`src/rtl/pre_if_multi_outstanding_pkg.sv`:
```
// Shared definitions for the multi-outstanding pre-IF fetch stage:
// CP0 exception code, default reset vector, FSM states and the output entry layout.
package pre_if_multi_outstanding_pkg;

    localparam logic [31:0] DEFAULT_RESET_PC = 32'hbfc00000;
    localparam logic [4:0]  EXC_ADEL         = 5'h04;

    typedef enum logic [1:0] {
        S_RUN      = 2'd0,
        S_ERR_WAIT = 2'd1,
        S_HALT     = 2'd2
    } state_e;

    // One entry handed to IF: PC, instruction word and exception info (70 bits).
    typedef struct packed {
        logic [31:0] pc;
        logic [31:0] inst;
        logic        exc;
        logic [4:0]  exccode;
    } out_entry_t;

    localparam int OUT_ENTRY_W = $bits(out_entry_t);

endpackage

```
`src/rtl/pre_if_multi_outstanding_fetch_fifo.sv`:
```
// Synchronous FIFO with flush; push and pop may occur in the same cycle.
// A push while full is only legal when a pop happens in the same cycle.
module pre_if_multi_outstanding_fetch_fifo #(
    parameter  int WIDTH = 32,
    parameter  int DEPTH = 4,
    localparam int PTR_W = $clog2(DEPTH),
    localparam int CNT_W = PTR_W + 1
) (
    input  logic             clk,
    input  logic             reset,
    input  logic             flush,
    input  logic             push,
    input  logic [WIDTH-1:0] push_data,
    input  logic             pop,
    output logic [WIDTH-1:0] pop_data,
    output logic             empty,
    output logic             full,
    output logic [CNT_W-1:0] count
);

    logic [WIDTH-1:0] slots_q [DEPTH];
    logic [PTR_W-1:0] wr_ptr_q, wr_ptr_d;
    logic [PTR_W-1:0] rd_ptr_q, rd_ptr_d;
    logic [CNT_W-1:0] count_q, count_d;

    assign empty    = (count_q == '0);
    assign full     = (count_q == CNT_W'(DEPTH));
    assign count    = count_q;
    assign pop_data = slots_q[rd_ptr_q];

    // Pointer and occupancy update; flush empties the FIFO and overrides push/pop.
    always_comb begin
        wr_ptr_d = wr_ptr_q;
        rd_ptr_d = rd_ptr_q;
        count_d  = count_q;
        if (flush) begin
            wr_ptr_d = '0;
            rd_ptr_d = '0;
            count_d  = '0;
        end else begin
            if (push) wr_ptr_d = wr_ptr_q + PTR_W'(1);
            if (pop)  rd_ptr_d = rd_ptr_q + PTR_W'(1);
            count_d = count_q + CNT_W'(push) - CNT_W'(pop);
        end
    end

    // Pointer/counter registers with synchronous reset.
    always_ff @(posedge clk) begin
        if (reset) begin
            wr_ptr_q <= '0;
            rd_ptr_q <= '0;
            count_q  <= '0;
        end else begin
            wr_ptr_q <= wr_ptr_d;
            rd_ptr_q <= rd_ptr_d;
            count_q  <= count_d;
        end
    end

    // Storage write; contents need no reset since count gates visibility.
    always_ff @(posedge clk) begin
        if (push && !flush) slots_q[wr_ptr_q] <= push_data;
    end

endmodule

```
`src/rtl/pre_if_multi_outstanding.sv`:
```
// Pre-IF fetch stage keeping up to DEPTH requests in flight on the sram-like port.
// Returned words are paired with their PC and delivered in order to IF.
// Redirects drop stale returns through a discard counter.
// Optional macro PRE_IF_KSEG_MAP_EN enables the fixed kseg0/kseg1 address mapping.
//
// Handshakes: out_valid/out_ready transfer an entry on any cycle where both are high;
// out_valid never depends on out_ready. inst_sram_req may drop without addr_ok.
module pre_if_multi_outstanding
    import pre_if_multi_outstanding_pkg::*;
#(
    parameter  int          DEPTH    = 4,
    parameter  logic [31:0] RESET_PC = DEFAULT_RESET_PC,
    localparam int          CNT_W    = $clog2(DEPTH) + 1
) (
    input  logic        clk,
    input  logic        reset,
    input  logic        redirect,
    input  logic [31:0] redirect_pc,
    output logic        inst_sram_req,
    output logic        inst_sram_wr,
    output logic [1:0]  inst_sram_size,
    output logic [3:0]  inst_sram_wstrb,
    output logic [31:0] inst_sram_wdata,
    output logic [31:0] inst_sram_addr,
    output logic        inst_sram_cached,
    input  logic        inst_sram_addr_ok,
    input  logic        inst_sram_data_ok,
    input  logic [31:0] inst_sram_rdata,
    output logic        out_valid,
    input  logic        out_ready,
    output logic [31:0] out_pc,
    output logic [31:0] out_inst,
    output logic        out_exception,
    output logic [4:0]  out_exccode
);

    state_e             state_q, state_d;
    logic [31:0]        fetch_pc_q, fetch_pc_d;
    logic [CNT_W-1:0]   inflight_q, inflight_d;
    logic [CNT_W-1:0]   discard_cnt_q, discard_cnt_d;

    logic               accept;
    logic [CNT_W-1:0]   occ;

    logic [31:0]        pf_pop_data;
    logic               pf_empty, pf_full;
    logic [CNT_W-1:0]   pf_count;

    logic               ob_push, ob_pop, ob_empty, ob_full;
    out_entry_t         ob_push_data, ob_head;
    logic [OUT_ENTRY_W-1:0] ob_pop_data;
    logic [CNT_W-1:0]   ob_count;

    assign inst_sram_wr    = 1'b0;
    assign inst_sram_size  = 2'd2;
    assign inst_sram_wstrb = 4'b1111;
    assign inst_sram_wdata = 32'd0;

    // Everything still in flight plus everything buffered must fit in DEPTH.
    assign occ           = inflight_q + ob_count;
    assign inst_sram_req = !reset && (state_q == S_RUN) && (fetch_pc_q[1:0] == 2'b00)
                           && (occ < CNT_W'(DEPTH)) && !redirect;
    assign accept        = inst_sram_req && inst_sram_addr_ok;

`ifdef PRE_IF_KSEG_MAP_EN
    // kseg0/kseg1 strip the top three bits; only kseg0 is cacheable.
    always_comb begin
        inst_sram_addr   = fetch_pc_q;
        inst_sram_cached = 1'b1;
        if (fetch_pc_q[31:30] == 2'b10) begin
            inst_sram_addr   = {3'b000, fetch_pc_q[28:0]};
            inst_sram_cached = (fetch_pc_q[31:29] == 3'b100);
        end
    end
`else
    assign inst_sram_addr   = fetch_pc_q;
    assign inst_sram_cached = 1'b0;
`endif

    assign ob_head       = ob_pop_data;
    assign out_valid     = !reset && !ob_empty && !redirect;
    assign ob_pop        = out_valid && out_ready;
    assign out_pc        = ob_head.pc;
    assign out_inst      = ob_head.inst;
    assign out_exception = ob_head.exc;
    assign out_exccode   = ob_head.exccode;

    // Next-state: redirect wins; otherwise advance PC, route returns, run the error FSM.
    always_comb begin
        state_d       = state_q;
        fetch_pc_d    = fetch_pc_q;
        inflight_d    = inflight_q + CNT_W'(accept) - CNT_W'(inst_sram_data_ok);
        discard_cnt_d = discard_cnt_q;
        ob_push       = 1'b0;
        ob_push_data  = '0;
        if (redirect) begin
            fetch_pc_d    = redirect_pc;
            state_d       = S_RUN;
            // Every word still outstanding after this cycle belongs to the old stream.
            discard_cnt_d = inflight_q - CNT_W'(inst_sram_data_ok);
        end else begin
            if (accept) fetch_pc_d = fetch_pc_q + 32'd4;
            if (inst_sram_data_ok) begin
                if (discard_cnt_q != '0) begin
                    discard_cnt_d = discard_cnt_q - CNT_W'(1);
                end else begin
                    ob_push              = 1'b1;
                    ob_push_data.pc      = pf_pop_data;
                    ob_push_data.inst    = inst_sram_rdata;
                    ob_push_data.exc     = 1'b0;
                    ob_push_data.exccode = 5'h00;
                end
            end
            case (state_q)
                S_RUN: begin
                    if (fetch_pc_q[1:0] != 2'b00) state_d = S_ERR_WAIT;
                end
                S_ERR_WAIT: begin
                    // Error entry goes out only after older returns have drained.
                    if ((inflight_q == '0) && !ob_full) begin
                        ob_push              = 1'b1;
                        ob_push_data.pc      = fetch_pc_q;
                        ob_push_data.inst    = 32'd0;
                        ob_push_data.exc     = 1'b1;
                        ob_push_data.exccode = EXC_ADEL;
                        state_d              = S_HALT;
                    end
                end
                S_HALT: state_d = S_HALT;
                default: state_d = S_RUN;
            endcase
        end
    end

    // State registers with synchronous reset.
    always_ff @(posedge clk) begin
        if (reset) begin
            state_q       <= S_RUN;
            fetch_pc_q    <= RESET_PC;
            inflight_q    <= '0;
            discard_cnt_q <= '0;
        end else begin
            state_q       <= state_d;
            fetch_pc_q    <= fetch_pc_d;
            inflight_q    <= inflight_d;
            discard_cnt_q <= discard_cnt_d;
        end
    end

`ifndef SYNTHESIS
    // A return with nothing outstanding means the bridge broke protocol.
    always_ff @(posedge clk) begin
        if (!reset && inst_sram_data_ok) begin
            assert (inflight_q != '0)
            else $error("pre_if: data_ok with no request in flight");
        end
    end
`endif

    // PCs of accepted requests, popped as their words come back.
    pre_if_multi_outstanding_fetch_fifo #(
        .WIDTH (32),
        .DEPTH (DEPTH)
    ) u_pending_pc (
        .clk       (clk),
        .reset     (reset),
        .flush     (1'b0),
        .push      (accept),
        .push_data (fetch_pc_q),
        .pop       (inst_sram_data_ok),
        .pop_data  (pf_pop_data),
        .empty     (pf_empty),
        .full      (pf_full),
        .count     (pf_count)
    );

    logic unused_pf;
    assign unused_pf = &{1'b0, pf_empty, pf_full, pf_count};

    // Entries ready for IF; flushed on redirect.
    pre_if_multi_outstanding_fetch_fifo #(
        .WIDTH (OUT_ENTRY_W),
        .DEPTH (DEPTH)
    ) u_out_buf (
        .clk       (clk),
        .reset     (reset),
        .flush     (redirect),
        .push      (ob_push),
        .push_data (ob_push_data),
        .pop       (ob_pop),
        .pop_data  (ob_pop_data),
        .empty     (ob_empty),
        .full      (ob_full),
        .count     (ob_count)
    );

endmodule

```
`config.mk`:
```
export PLATFORM = asap7
export DESIGN_NAME = pre_if_multi_outstanding
export DESIGN_NICKNAME = d
export VERILOG_FILES = /design/src/rtl/pre_if_multi_outstanding_pkg.sv /design/src/rtl/pre_if_multi_outstanding_fetch_fifo.sv /design/src/rtl/pre_if_multi_outstanding.sv
export SDC_FILE = /design/constraint.sdc
export NUM_CORES = 1
export LEC_CHECK = 0
export ABC_CLOCK_PERIOD_IN_PS = 511
export BUFFER_PORTS_ARGS = -buffer_cell BUFx2_ASAP7_75t_R
export CELL_PAD_IN_SITES_DETAIL_PLACEMENT = 0
export CELL_PAD_IN_SITES_GLOBAL_PLACEMENT = 2
export CORE_ASPECT_RATIO = 1.4
export CORE_MARGIN = 1
export CORE_UTILIZATION = 43
export CORNER = TC
export CTS_BUF_LIST = BUFx4_ASAP7_75t_R
export DETAILED_ROUTE_END_ITERATION = 6
export HOLD_SLACK_MARGIN = 8.0
export PLACE_DENSITY = 0.95
export SLEW_MARGIN = 15
export SYNTH_ARGS = -nofsm -noshare
export SYNTH_HDL_FRONTEND = slang
export SYNTH_SLANG_ARGS = --single-unit
```
`constraint.sdc`:
```
# times in ps, capacitances in fF
create_clock -name clk -period 511 [get_ports clk]
set_input_delay 76.65 -clock clk [delete_from_list [all_inputs] [get_ports clk]]
set_output_delay 76.65 -clock clk [all_outputs]
set_load 1 [all_outputs]
```
-- After elaboration in Yosys (flattened, before gate mapping)
Memories as Yosys holds them, arrays and structs flattened. A register that Yosys moved wholly into a read port is not among the register bits.
Index checks and enable logic that the tools add are counted.
- add/subtract/negate cells: 12
- order comparisons: 1
- eq/ne operators: 5
- mux-type cells: 26
- reduce and logical (&&, ||, !) cells: 26
- operator list (cell ; number):
    $mux 70 ; 5
    $mux 32 ; 2
    $add 32x3->32 const B ; 1
    $mux 2 ; 6
    $logic_and 1x1->1 ; 10
    $mux 1 ; 9
    $mux 3 ; 3
    $sub 3x1->3 ; 3
    $add 2x1->2 const B ; 4
    $reduce_bool 2->1 ; 4
    $add 3x1->3 ; 2
    $logic_not 3->1 ; 2
    $pmux 2 s3 ; 1
    $logic_not 1->1 ; 4
    $logic_not 2->1 ; 2
    $reduce_and 2->1 ; 2
    $add 3x3->3 ; 1
    $eq 3x3->1 const B ; 1
    $lt 3x3->1 const B ; 1
    $reduce_bool 3->1 ; 1
    $sub 3x1->3 const B ; 1
    $eq 2x1->1 const B ; 1
    $eq 2x2->1 const B ; 1
    $ne 2x1->1 const B ; 1
    2 further kinds ; 2
- register bits after elaboration: 51
- memory bits (writable): 408
- bits of input ports: 70
- output and inout port bits: 144
- word-level logic and storage cells: 81
- memories: 2
- memory list (name ; words ; bits a word ; read ports ; clocked after memory_dff ; write ports ; RTL line ; text):
    u_out_buf.slots_q ; 4 ; 70 ; 1 ; 1 ; 1 ; pre_if_multi_outstanding_fetch_fifo.sv:21 ; logic [WIDTH-1:0] slots_q [DEPTH];
    u_pending_pc.slots_q ; 4 ; 32 ; 1 ; 1 ; 1 ; pre_if_multi_outstanding_fetch_fifo.sv:21 ;

-- Logic depth before layout (Yosys ltp)
Gate-level depths: netlist of the first run.
- depth after elaboration: 9
- gate-level depth with buffers: 11

-- Hierarchy
Synthesis of the first run repeated with hierarchy kept, for this count alone.
- cells, all modules: 3027
- area total of the unflattened synthesis: 361.744 sq um
- by module, submodules not included (module ; instances ; cells each ; area each (sq um)):
    pre_if_multi_outstanding_fetch_fifo (u_out_buf) ; 1 ; 1720 ; 208.130
    pre_if_multi_outstanding_fetch_fifo (u_pending_pc) ; 1 ; 808 ; 99.683
    pre_if_multi_outstanding ; 1 ; 499 ; 53.931

-- Worst setup path before layout of the first run
OpenSTA, ideal clock, no wires.
- path kind: input to register
- from: in reset
- to: reg u_out_buf.count_q[2] (netlist: u_out_buf.count[2])
- library setup time: 17.2 ps
- arrival time: 358.7 ps
- data required time: 493.8 ps
- slack: 135.1 ps
- cell stages on the path: 11
- path through: BUFx2 > NOR2x1 > OA21x2 > BUFx2 > NAND2x1 > XOR2x2 > OAI21x1 > FAx1 > XNOR2x2 > XNOR2x2 > AND2x2
- longest elaborated chain between the ends: 5
- elaborated cells between the ends (all ways): 6
- ends and longest elaborated chain (item ; RTL line ; text):
    start: declaration ; pre_if_multi_outstanding.sv:16 ; input logic reset,
    $logic_not 1->1 ; pre_if_multi_outstanding.sv:81 ; assign out_valid = !reset && !ob_empty && !redirect;
    $logic_and 1x1->1 (2 in a row) ; pre_if_multi_outstanding.sv:81 ;
    net out_valid ; pre_if_multi_outstanding.sv:29 ; output logic out_valid,
    $logic_and 1x1->1 ; pre_if_multi_outstanding.sv:82 ; assign ob_pop = out_valid && out_ready;
    $sub 3x1->3 ; pre_if_multi_outstanding_fetch_fifo.sv:43 ; count_d = count_q + CNT_W'(push) - CNT_W'(pop);
    end signal: assignment ; pre_if_multi_outstanding_fetch_fifo.sv:56 ; count_q <= count_d;
    end: declaration ; pre_if_multi_outstanding_fetch_fifo.sv:24 ; logic [CNT_W-1:0] count_q, count_d;
The timed path passes the listed nets, and every way through them passes these cells.
A chain may end at the register's enable or synchronous reset.

==> results of run 1 <==
-- per-layer routing --
layer	part of all wire, %	wire length, um	track usage (%)	vias up
M3	48	3090	18.5	1124
M2	40	2560	21.0	11600
M5	2.2	142	2.11	0
M1	-	-	-	8591
M6	0	0	0	0
M4	9.9	636	2.82	145
M7	0	0	0	-
-- cells in the mapped netlist, drive strengths merged, types with 5 or more instances --
cell,instances,area [um^2]
NAND2,361,31.6
AO221,5,0.729
OAI21,8,0.933
INV,251,11.0
AND3,88,7.70
OA21,269,27.5
OR3,29,2.54
OA211,109,12.7
AO211,5,1.17
BUF,238,18.4
OR2,10,0.875
AND2,58,5.07
XNOR2,16,2.57
DFFHQN,443,129
NOR2,186,16.3
AND4,12,1.22
OR4,10,1.02
AO32,43,5.02
AO21,351,30.7
-- registers in the layout (all words and copies together) (netlist names), named ones only --
name	count
u_out_buf.count	3
u_out_buf.rd_ptr_q	2
u_out_buf.slots_q	260
u_pending_pc.slots_q	128
u_out_buf.wr_ptr_q	2
inst_sram_addr	32
u_pending_pc.rd_ptr_q	2
state_q	2
inflight_q	3
u_pending_pc.wr_ptr_q	2
discard_cnt_q	3
-- cell type report --
class,count,area share (%)
inverters,251,3.28
well taps,234,2.03
multi-input cells,1584,45.0
repair buffers,273,6.62
flip-flops and latches,443,38.5
clock inverters,23,0.413
clock buffers,116,3.53
tie cells,44,0.574
-- tightest hold or removal path, delay by kind of cell --
kind	cells	cell delay [ps]
buffers and inverters	2	32
AO/OA/AOI/OAI	1	30
-- kinds of logic (layout without fill, tap and decap cells) --
group           after synthesis  after routing
xor+xnor                     19             19
buf+inv                     489            663
flops                       443            443
compound gates              801            801
other cells                   2             44
fa+ha+maj                     1              1
simple gates                763            763
-- worst max path at each step --
| stage | from | to | slack, ps | cells after the start |
|---|---|---|---|---|
| final | register | out_pc[15] | 36 | 4 |
| after global routing | register | out_pc[6] | 10 | 4 |
| after CTS | register | out_pc[28] | 18 | 5 |
| after detailed placement | inflight_q[1] | u_pending_pc.slots_q[0][26] | 111 | 7 |
| after global placement | inflight_q[1] | u_pending_pc.slots_q[0][25] | 111 | 7 |
| after floorplan | reset | u_out_buf.count[2] | 135 | 11 |
-- what timing repair did --
action,CTS,global route
setup buffers,0,1
hold buffers,58,4
endpoints found under the hold margin,139,4
setup endpoints to repair,0,3
-- through the flow --
step           std cells  hold slack [ps]
2_1_floorplan       2560             54.8
3_3_place_gp        2766             56.5
3_5_place_dp        2766             56.4
4_1_cts             2963             8.60
5_1_grt             2968             8.10
6_report            2968             20.0
-- placed cells by master (no fill, tap or decap), drive strengths merged, types with 8 or more instances in the layout --
cell,n
OR2,10
AO32,43
AND2,58
NOR2,186
AND4,12
INV,274
TIELO,39
NAND2,361
AO21,351
AND3,88
OA211,109
BUF,389
OR3,29
XNOR2,16
DFFHQN,443
OR4,10
OA21,269
OAI21,8
-- power by group --
group | switching (mW) | internal, mW
registers | 0.152 | 1.35
logic | 0.309 | 0.458
clock network | 0.380 | 0.412
total | 0.841 | 2.22
==> metrics.md, run 1 <==
| Metric | Value |
|---|---|
| Status | `completed` |
| # setup viols final | `0` |
| Die span in y | `approximately 34 um` |
| Routed wire per std cell | `2.16 um` |
| Async set-reset flop share out of synthesis | `0%` |
| Die footprint | `833 um^2` |
| Layout Cell Area excl Fill | `335 um^2` |
| Global-route wire length before repair | `10.1 mm` |
| # resized after CTS | `0` |
| CTS tree | `built` |
| Post-synthesis compound-gate area fraction | `25.9%` |
| Adder-Cell Fraction of Synth Area | `0.0659%` |
| Worst flop-to-flop path endpoint | `u_pending_pc.slots_q[3][13]` |
| FF+latch area | `129 um^2` |
| # clock sinks | `443` |
| Crit-path cells | `INVx2 > OA211x2 > AO21x1 > BUFx2` |
| Placed Area | `around 320 um^2` |
| Boundary Pins | `214` |
| Layout net count | `2744` |
| IO buf count | `approximately 170` |
| Dominant synthesized flop cell | `DFFHQNx1` |
| R2r startpoint | `inflight_q[1]` |
| Slew Limit Fails | `0` |
| Area of the multi-input gates | `151 um^2` |
| Core Footprint | `715 um^2` |
| Worst hold endpoint | `inst_sram_addr[1]` |
| Synth warn | `1` |
| Synth Instances | `between 2000 and 3000` |
| Tot Pwr | `3.06 mW` |
| Synth unique cells | `35` |
| Xor-xnor portion of the synthesized cell area | `0.984%` |
| Clock skew | `around 8.0 ps` |
| Hold Fails Final Rpt | `0` |
| Crit-path max cell delay | `88 ps` |
| Kind of end point of the critical path | `output pin` |
| Starting density of the core | `43.3%` |
| Number of H-tree levels | `3` |
| Remaining DRCs | `0` |
| Synth Cell Area | `310 um^2` |
| Final core utilization | `46.9%` |
| Path category of the worst min-delay check | `in -> reg` |
| Simple-gate area share of the yosys netlist | `21.8%` |
| Buf/Inv on CP | `2` |
| Critical path startpoint category | `register` |
| Pleak | `roughly 300 nW` |
| Via count | `21500` |
| Slack of the worst reg-to-reg path | `96 ps` |
| Initial DRC Count | `314` |
| Vias in the first global route | `20000` |
| Total GRT Usage | `under 10%` |
| P&R area growth vs syn | `8.34%` |
| Max Clk Rate | `2.10 GHz` |
| Congestion Overflow GR | `0` |
| Final min period | `475 ps` |
| Fill count | `3572` |
| Clk slew on worst S/H paths | `19 ps` |
| Clk Latency, worst-skew pair | `106 ps` |
| Worst VDD drop | `2.51 mV` |
| Maximum capacitance violations | `0` |
| GPL Wtd Cong | `0.540` |
| Slowest-stage cell, CP | `OA211x2` |
| CP max FO | `65` |
| Main combinational cell family by area after synthesis | `compound AO/OA/AOI/OAI gates` |
| Row cnt | `117` |
| Drt total wl | `around 6.4 mm` |
| Min-Delay Path Depth | `3` |
| Final WS setup | `about 36 ps` |
| Worst rel slew slack | `around 27%` |
| Family with the most delay on the worst path | `compound AO/OA/AOI/OAI gates` |
| Required @ worst endpoint | `434 ps` |
| Share of cells above drive strength 1 | `32.5%` |
| Sequential area share after synthesis | `41.7%` |
| DR pass1 iterations | `4` |
| Seq cells post-synth | `443` |
| Crit path DAT | `399 ps` |
| Setup TNS | `0 ps` |
| Slew @ Worst Pin | `233 ps` |
| Final ANT Viol Nets | `0` |
| RSZ-0062 raised after global routing | `false` |
| Post-DP HPWL | `4.10 mm` |
| Beginning of the worst hold path | `redirect_pc[1]` |
| Pwr Density | `9130 mW/mm^2` |
| Chip Width | `24.7 um` |
| Diodes inserted | `0` |
| Avg Cell Area, Syn | `0.123 um^2` |
| Pre-CTS WS | `111 ps` |
| Final worst path period share | `93.0%` |
| CTS root buf | `BUFx4` |
| DR vias/cell | `between 7 and 8` |
| Clock tree buffer depth | `3` |
| Inserted Clock Buffers | `76` |
| Critical path class | `reg -> out` |
| R2R depth | `7` |
| Largest net degree at the start of global routing | `98` |
Power figures use the tool's default switching activity.
==> run 2: changes to the inputs <==
--- a/config.mk
+++ b/config.mk
@@ -9,11 +9,11 @@
 export BUFFER_PORTS_ARGS = -buffer_cell BUFx2_ASAP7_75t_R
 export CELL_PAD_IN_SITES_DETAIL_PLACEMENT = 0
 export CELL_PAD_IN_SITES_GLOBAL_PLACEMENT = 2
-export CORE_ASPECT_RATIO = 1.4
+export CORE_ASPECT_RATIO = 2
 export CORE_MARGIN = 1
 export CORE_UTILIZATION = 43
 export CORNER = TC
-export CTS_BUF_LIST = BUFx4_ASAP7_75t_R
+export CTS_BUF_LIST = BUFx4_ASAP7_75t_R BUFx8_ASAP7_75t_R
 export DETAILED_ROUTE_END_ITERATION = 6
 export HOLD_SLACK_MARGIN = 8.0
 export PLACE_DENSITY = 0.95
==> metrics.md, run 2 (synthesized netlist as in run 1, its figures left out) <==
| Metric | Value |
|---|---|
| Setup TNS | `-235 ps (was 0 ps)` |
| Int Power | `2.28 mW (was 2.22 mW)` |
| Routed wl M4 | `579 um (was 636 um)` |
| Worst VDD drop | `2.47 mV (was 2.51 mV)` |
| Core Footprint | `714 um^2 (was 715 um^2)` |
| Remaining DRCs | `0 (unchanged)` |
| Vias in the first global route | `18600 (was 20000)` |
| Largest net degree at the start of global routing | `129 (was 98)` |
| Seq pwr share | `48.6% (was 49.1%)` |
| Commonest cells after routing, fill and taps aside | `DFFHQNx1 (440), NAND2x1 (361), AO21x1 (351) (unchanged)` |
| Worst flop-to-flop path endpoint | `u_pending_pc.slots_q[2][18] (was u_pending_pc.slots_q[3][13])` |
| R2R depth | `7 (unchanged)` |
| Sw Share | `26.4% (was 27.5%)` |
| Placed Area | `318 um^2 (was 317 um^2)` |
| Chip Width | `21.0 um (was 24.7 um)` |
| Required @ worst endpoint | `434 ps (about the same)` |
| Worst rel slew slack | `2.67% (was 27.1%)` |
| Via count | `21000 (was 21500)` |
| Pre-CTS WS | `112 ps (was 111 ps)` |
| DR pass1 iterations | `4 (unchanged)` |
| Max reg flops | `260 (unchanged)` |
| Number of H-tree levels | `2 (was 3)` |
| Clk Latency, worst-skew pair | `88 ps (was 106 ps)` |
| Pwr Density | `9330 mW/mm^2 (was 9130 mW/mm^2)` |
| M2 GRT Util | `21.9% (was 21.0%)` |
| Die span in y | `39.9 um (was 33.7 um)` |
| Max Clk Rate | `1.85 GHz (was 2.10 GHz)` |
| Beginning of the worst hold path | `redirect_pc[23] (was redirect_pc[1])` |
| Global-route wire length before repair | `9.69 mm (was 10.1 mm)` |
| Initial DRC Count | `423 (was 314)` |
| Layout Cell Area excl Fill | `332 um^2 (was 335 um^2)` |
| R2r startpoint | `inflight_q[1] (unchanged)` |
| Clock skew | `7.13 ps (was 8.04 ps)` |
| RSZ-0062 raised after global routing | `false (unchanged)` |
| Hold Fails Final Rpt | `0 (unchanged)` |
| Critical path class | `reg -> out (unchanged)` |
| # setup viols final | `12 (was 0)` |
| DR vias/cell | `7.24 (was 7.23)` |
| Clock power share | `27.0% (was 25.9%)` |
| Worst hold endpoint | `inst_sram_addr[23] (was inst_sram_addr[1])` |
| Die footprint | `838 um^2 (was 833 um^2)` |
| Min Hold Slack | `16.8 ps (was 20.0 ps)` |
| M3 WL | `2.92 mm (was 3.09 mm)` |
| Diodes inserted | `0 (unchanged)` |
| Min-Delay Path Depth | `2 (was 3)` |
| Busiest grt layer | `M2 (unchanged)` |
| Share of cells above drive strength 1 | `29.6% (was 32.5%)` |
| Status | `finished with violations (was completed)` |
| CTS root buf | `BUFx8 (was BUFx4)` |
| M4 usage in global routing | `2.17% (was 2.82%)` |
| Slew @ Worst Pin | `311 ps (was 233 ps)` |
| Kind of end point of the critical path | `output pin (unchanged)` |
| CTS tree | `built (unchanged)` |
| Crit path DAT | `463 ps (was 399 ps)` |
| Maximum capacitance violations | `0 (unchanged)` |
| Pleak | `297 nW (was 300 nW)` |
| Slack of the worst reg-to-reg path | `91 ps (was 96 ps)` |
| Post-DP HPWL | `3.90 mm (was 4.10 mm)` |
| Path category of the worst min-delay check | `in -> reg (unchanged)` |
| Final ANT Viol Nets | `0 (unchanged)` |
| Commonest non-fill, non-tap cell in the layout | `DFFHQNx1 (unchanged)` |
| Row cnt | `140 (was 117)` |
| Failing checks | `negative setup slack` |
| IO buf count | `169 (unchanged)` |
| GPL Wtd Cong | `0.532 (was 0.540)` |
| Slew Limit Fails | `0 (unchanged)` |
| Final WS setup | `-28.5 ps (was 35.7 ps)` |
| Clock tree buffer depth | `3 (unchanged)` |
| Total GRT Usage | `8.80% (was 9.11%)` |
| Largest Register | `u_out_buf.slots_q (unchanged)` |
| Routed wire per std cell | `2.15 um (was 2.16 um)` |
| M3 Track Usage GR | `17.3% (was 18.5%)` |
| # clock sinks | `443 (unchanged)` |
| Critical path startpoint category | `register (unchanged)` |
| Net Sw Power | `0.817 mW (was 0.841 mW)` |
| Congestion Overflow GR | `0 (unchanged)` |
| M2 wire length | `2.60 mm (was 2.56 mm)` |
| CP max FO | `104 (was 65)` |
| Boundary Pins | `214 (unchanged)` |
| Starting density of the core | `43.3% (about the same)` |
| Clk slew on worst S/H paths | `15 ps (was 19 ps)` |
| Drt total wl | `6.25 mm (was 6.42 mm)` |
| Inserted Clock Buffers | `49 (was 76)` |
| P&R area growth vs syn | `7.22% (was 8.34%)` |
| Layout net count | `2655 (was 2744)` |
| Final worst path period share | `106% (was 93.0%)` |
| Final min period | `540 ps (was 475 ps)` |
| Logic pwr share | `24.4% (was 25.1%)` |
-- run 2: cell types whose count changed in the layout (fill, tap and decap cells not counted), sizes merged --
| cell | before | now |
|---|---|---|
| BUF | 389 | 293 |
| INV | 274 | 260 |
-- run 2: worst max-delay path, stage by stage (launching register included) --
cell      delay (ps)
DFFHQNx3          98
BUFx24            46
OA211x2           86
AO21x1            26
BUFx2             22
-- run 2: worst max path at each step --
stage / from / to / slack, ps / depth (start not counted)
floorplan: reset / u_out_buf.count[2] / 135 / 11
global placement: redirect / u_pending_pc.slots_q[1][7] / 111 / 7
detailed placement: inflight_q[1] / u_pending_pc.slots_q[1][15] / 112 / 7
CTS: register / out_inst[19] / 41 / 4
global route: register / out_inst[19] / 16 / 4
finish: register / out_inst[19] / -29 / 4
-- run 2: final cells by class --
cell class | count | area [um^2]
timing repair buffer | 211 | 17.4
tie | 44 | 1.92
multi-input combinational | 1584 | 151
fill | 3740 | 383
clock inverter | 9 | 0.612
inverter | 251 | 11.0
sequential | 443 | 129
clock buffer | 82 | 12.7
tap | 280 | 8.16
-- run 2: metrics by stage --
stage	util [%]	total power, mW	std cells
5_1_grt	46.5	3.20	2904
4_1_cts	46.4	3.11	2903
3_5_place_dp	44.5	2.29	2809
2_1_floorplan	-	2.17	2560
3_3_place_gp	44.5	2.29	2809
6_report	46.5	3.10	2904
-- run 2: metal layers --
metal	share of wire, %	vias to the layer above
M4	9.3	152
M6	0	0
M1	-	8392
M7	0	-
M5	2.4	0
M2	42	11500
M3	47	1017
-- run 2: repair_timing --
item | 4_1_cts | 5_1_grt
hold buffers | 3 | 0
hold endpoints to repair | 3 | 0
setup buffers | 0 | 1
resized for setup | 0 | 0
setup endpoints to repair | 0 | 2
-- run 2: power groups by stage --
stage,logic [mW],clock network [mW],registers [mW]
6_report,0.756,0.835,1.51
3_5_place_dp,0.755,0,1.54
5_1_grt,0.800,0.882,1.52
3_3_place_gp,0.751,0,1.54
4_1_cts,0.760,0.847,1.51
2_1_floorplan,0.648,0,1.52
==> run 3: changes to the inputs <==
--- a/config.mk
+++ b/config.mk
@@ -5,6 +5,7 @@
 export SDC_FILE = /design/constraint.sdc
 export NUM_CORES = 1
 export LEC_CHECK = 0
+export ABC_AREA = 1
 export ABC_CLOCK_PERIOD_IN_PS = 511
 export BUFFER_PORTS_ARGS = -buffer_cell BUFx2_ASAP7_75t_R
 export CELL_PAD_IN_SITES_DETAIL_PLACEMENT = 0
==> metrics.md, run 3 <==
| Metric | Value |
|---|---|
| Status | `completed (was finished with violations)` |
| Setup TNS | `0 ps (was -235 ps)` |
| M2 wire length | `2.58 mm (was 2.60 mm)` |
| Async set-reset flop share out of synthesis | `0% (unchanged)` |
| Routed wl M4 | `657 um (was 579 um)` |
| Critical path startpoint category | `register (unchanged)` |
| Post-DP HPWL | `4.84 mm (was 3.90 mm)` |
| Fin cells | `3050 (was 2904)` |
| Stages on worst setup path | `5 (was 4)` |
| CTS Hold Bufs | `18 (was 3)` |
| Slowest-stage cell, CP | `DFFHQNx3 (unchanged)` |
| Layout Cell Area excl Fill | `346 um^2 (was 332 um^2)` |
| Remaining DRCs | `0 (unchanged)` |
| CTS tree | `built (unchanged)` |
| Path category of the worst min-delay check | `in -> reg (unchanged)` |
| Top post-synthesis cells by area | `DFFHQNx1 (40%), NAND2x1 (12%), AO21x1 (11%) (was DFFHQNx1 (42%), NAND2x1 (10%), AO21x1 (9.9%))` |
| Die span in y | `40.8 um (was 39.9 um)` |
| Sequential area share after synthesis | `39.9% (was 41.7%)` |
| Worst hold endpoint | `inst_sram_addr[21] (was inst_sram_addr[23])` |
| Max Clk Rate | `2.19 GHz (was 1.85 GHz)` |
| Required @ worst endpoint | `434 ps (about the same)` |
| Routed wire per std cell | `2.41 um (was 2.15 um)` |
| Total GRT Usage | `10.0% (was 8.80%)` |
| Starting density of the core | `43.4% (was 43.3%)` |
| Final min period | `456 ps (was 540 ps)` |
| Top-count cell post-synth | `DFFHQNx1 (unchanged)` |
| Most used cell, CP | `AO21x1` |
| Crit-path cells | `BUFx6f > AO21x1 > AO21x1 > NAND2x1 > BUFx2 (was BUFx24 > OA211x2 > AO21x1 > BUFx2)` |
| Clk Latency, worst-skew pair | `90 ps (was 88 ps)` |
| R2R depth | `10 (was 7)` |
| Avg Cell Area, Syn | `0.122 um^2 (was 0.123 um^2)` |
| Post-CTS setup buffer count | `0 (unchanged)` |
| Layout net count | `2799 (was 2655)` |
| Share of cells above drive strength 1 | `19.1% (was 29.6%)` |
| Placed insts | `2946 (was 2809)` |
| Buf/Inv on CP | `2 (unchanged)` |
| Hold Fails Final Rpt | `0 (unchanged)` |
| Largest net degree at the start of global routing | `132 (was 129)` |
| Boundary Pins | `214 (unchanged)` |
| RSZ-0062 raised after global routing | `false (unchanged)` |
| CP max FO | `130 (was 104)` |
| Share of the synthesized area in the top cell type | `39.9% (was 41.7%)` |
| Critical path class | `reg -> out (unchanged)` |
| Initial DRC Count | `315 (was 423)` |
| Maximum capacitance violations | `0 (unchanged)` |
| Final WS setup | `55.1 ps (was -28.5 ps)` |
| Synth Instances | `2661 (was 2518)` |
| Seq cells post-synth | `443 (unchanged)` |
| Synth Cell Area | `324 um^2 (was 310 um^2)` |
| Chip Width | `21.4 um (was 21.0 um)` |
| Largest Register | `u_out_buf.slots_q (unchanged)` |
| Congestion Overflow GR | `0 (unchanged)` |
| Final ANT Viol Nets | `0 (unchanged)` |
| CTS root buf | `BUFx8 (unchanged)` |
| Pleak | `309 nW (was 297 nW)` |
| Synth warn | `1 (unchanged)` |
| Commonest non-fill, non-tap cell in the layout | `DFFHQNx1 (unchanged)` |
| Beginning of the worst hold path | `redirect_pc[21] (was redirect_pc[23])` |
| M3 WL | `3.96 mm (was 2.92 mm)` |
| DR pass1 iterations | `3 (was 4)` |
| # setup viols final | `0 (was 12)` |
| IO buf count | `169 (unchanged)` |
| Top cells by instance count after synthesis | `DFFHQNx1 (443), NAND2x1 (431), AO21x1 (410) (was DFFHQNx1 (443), NAND2x1 (361), AO21x1 (351))` |
| Synth unique cells | `33 (was 35)` |
| Worst flop-to-flop path endpoint | `u_out_buf.slots_q[0][44] (was u_pending_pc.slots_q[2][18])` |
| Crit path DAT | `379 ps (was 463 ps)` |
| Cell taking the most area after synthesis | `DFFHQNx1 (unchanged)` |
| P&R area growth vs syn | `6.93% (was 7.22%)` |
| Diodes inserted | `0 (unchanged)` |
| Number of H-tree levels | `2 (unchanged)` |
| Vias in the first global route | `21100 (was 18600)` |
| Worst rel slew slack | `26.4% (was 2.67%)` |
| Family with the most delay on the worst path | `buffers and inverters (was compound AO/OA/AOI/OAI gates)` |
| Clock tree buffer depth | `3 (unchanged)` |
| Final worst path period share | `89.2% (was 106%)` |
| Clk slew on worst S/H paths | `17 ps (was 15 ps)` |
| Global-route wire length before repair | `11.3 mm (was 9.69 mm)` |
| Dominant synthesized flop cell | `DFFHQNx1 (unchanged)` |
| Max reg flops | `260 (unchanged)` |
| Die footprint | `873 um^2 (was 838 um^2)` |
| Worst VDD drop | `2.54 mV (was 2.47 mV)` |
| GPL Wtd Cong | `0.544 (was 0.532)` |
| Clock skew | `6.99 ps (was 7.13 ps)` |
| Kind of end point of the critical path | `output pin (unchanged)` |
| Min-Delay Path Depth | `5 (was 2)` |
| Pwr Density | `8020 mW/mm^2 (was 9330 mW/mm^2)` |
| Row cnt | `143 (was 140)` |
| Inserted Clock Buffers | `48 (was 49)` |
| # resized after CTS | `0 (unchanged)` |
| Core Footprint | `746 um^2 (was 714 um^2)` |
| Via count | `22100 (was 21000)` |
| # clock sinks | `443 (unchanged)` |
| Placed Area | `332 um^2 (was 318 um^2)` |
| Drt total wl | `7.36 mm (was 6.25 mm)` |
| Crit-path max cell delay | `76 ps (was 98 ps)` |
| Slew Limit Fails | `0 (unchanged)` |
| DR vias/cell | `7.24 (about the same)` |
| Commonest cells after routing, fill and taps aside | `DFFHQNx1 (440), NAND2x1 (431), AO21x1 (410) (was DFFHQNx1 (440), NAND2x1 (361), AO21x1 (351))` |
| R2r startpoint | `inflight_q[1] (unchanged)` |
| Slack of the worst reg-to-reg path | `90 ps (was 91 ps)` |
| Slew @ Worst Pin | `236 ps (was 311 ps)` |
| Pre-CTS WS | `69.4 ps (was 112 ps)` |
[run 3: layout make-up]
| class | count | area [um^2] |
|---|---|---|
| fill | 3774 | 400 |
| sequential | 443 | 129 |
| multi-input combinational | 1645 | 161 |
| clock buffer | 83 | 13.1 |
| timing repair buffer | 230 | 18.2 |
| clock inverter | 3 | 0.204 |
| inverter | 316 | 14.0 |
| tie | 44 | 1.92 |
| tap | 286 | 8.34 |
[run 3: per-layer routing]
layer	vias to the layer above	global-route usage (%)	part of all wire, %
M1	8698	-	-
M4	118	2.35	8.9
M2	12100	20.9	35
M5	0	1.79	2.1
M6	0	0	0
M7	-	0	0
M3	1173	23.1	54
[run 3: how the worst max path moves through the flow]
stage | startpoint | endpoint
after floorplan | reset | u_out_buf.count[2]
after global placement | redirect | u_out_buf.count[2]
after detailed placement | redirect | u_out_buf.count[2]
after CTS | register | out_inst[29]
after global routing | register | out_inst[21]
final | register | out_inst[19]
[run 3: report_power, final]
group / total [mW] / leakage, nW / switching [mW] / internal, mW
Sequential: 1.35 / 100 / 0.0992 / 1.26
Combinational: 0.576 / 191 / 0.280 / 0.296
Clock: 0.847 / 17.8 / 0.359 / 0.488
Total: 2.78 / 309 / 0.738 / 2.04
[run 3: kinds of logic after synthesis]
group,synth area share (%)
AOI/OAI and AO/OA,29.5
and+or+nand+nor,19.3
buffers and inverters,10.3
DFF,39.9
xor gates and xnor gates,0.842
other,0.0270
adders and majority gates,0.0630
[run 3: per-stage QoR]
stage	power [mW]	util, %	hold slack (ps)
global placement	1.95	44.4	50.3
finish	2.78	46.4	23.1
global route	2.86	46.4	15.6
detailed placement	1.97	44.4	50.8
CTS	2.79	46.4	15.6
floorplan	1.86	-	49.3
[run 3: tightest hold or removal path, delay by kind of cell]
family	cells	cell delay, ps
compound gates	3	26
buf+inv	2	23
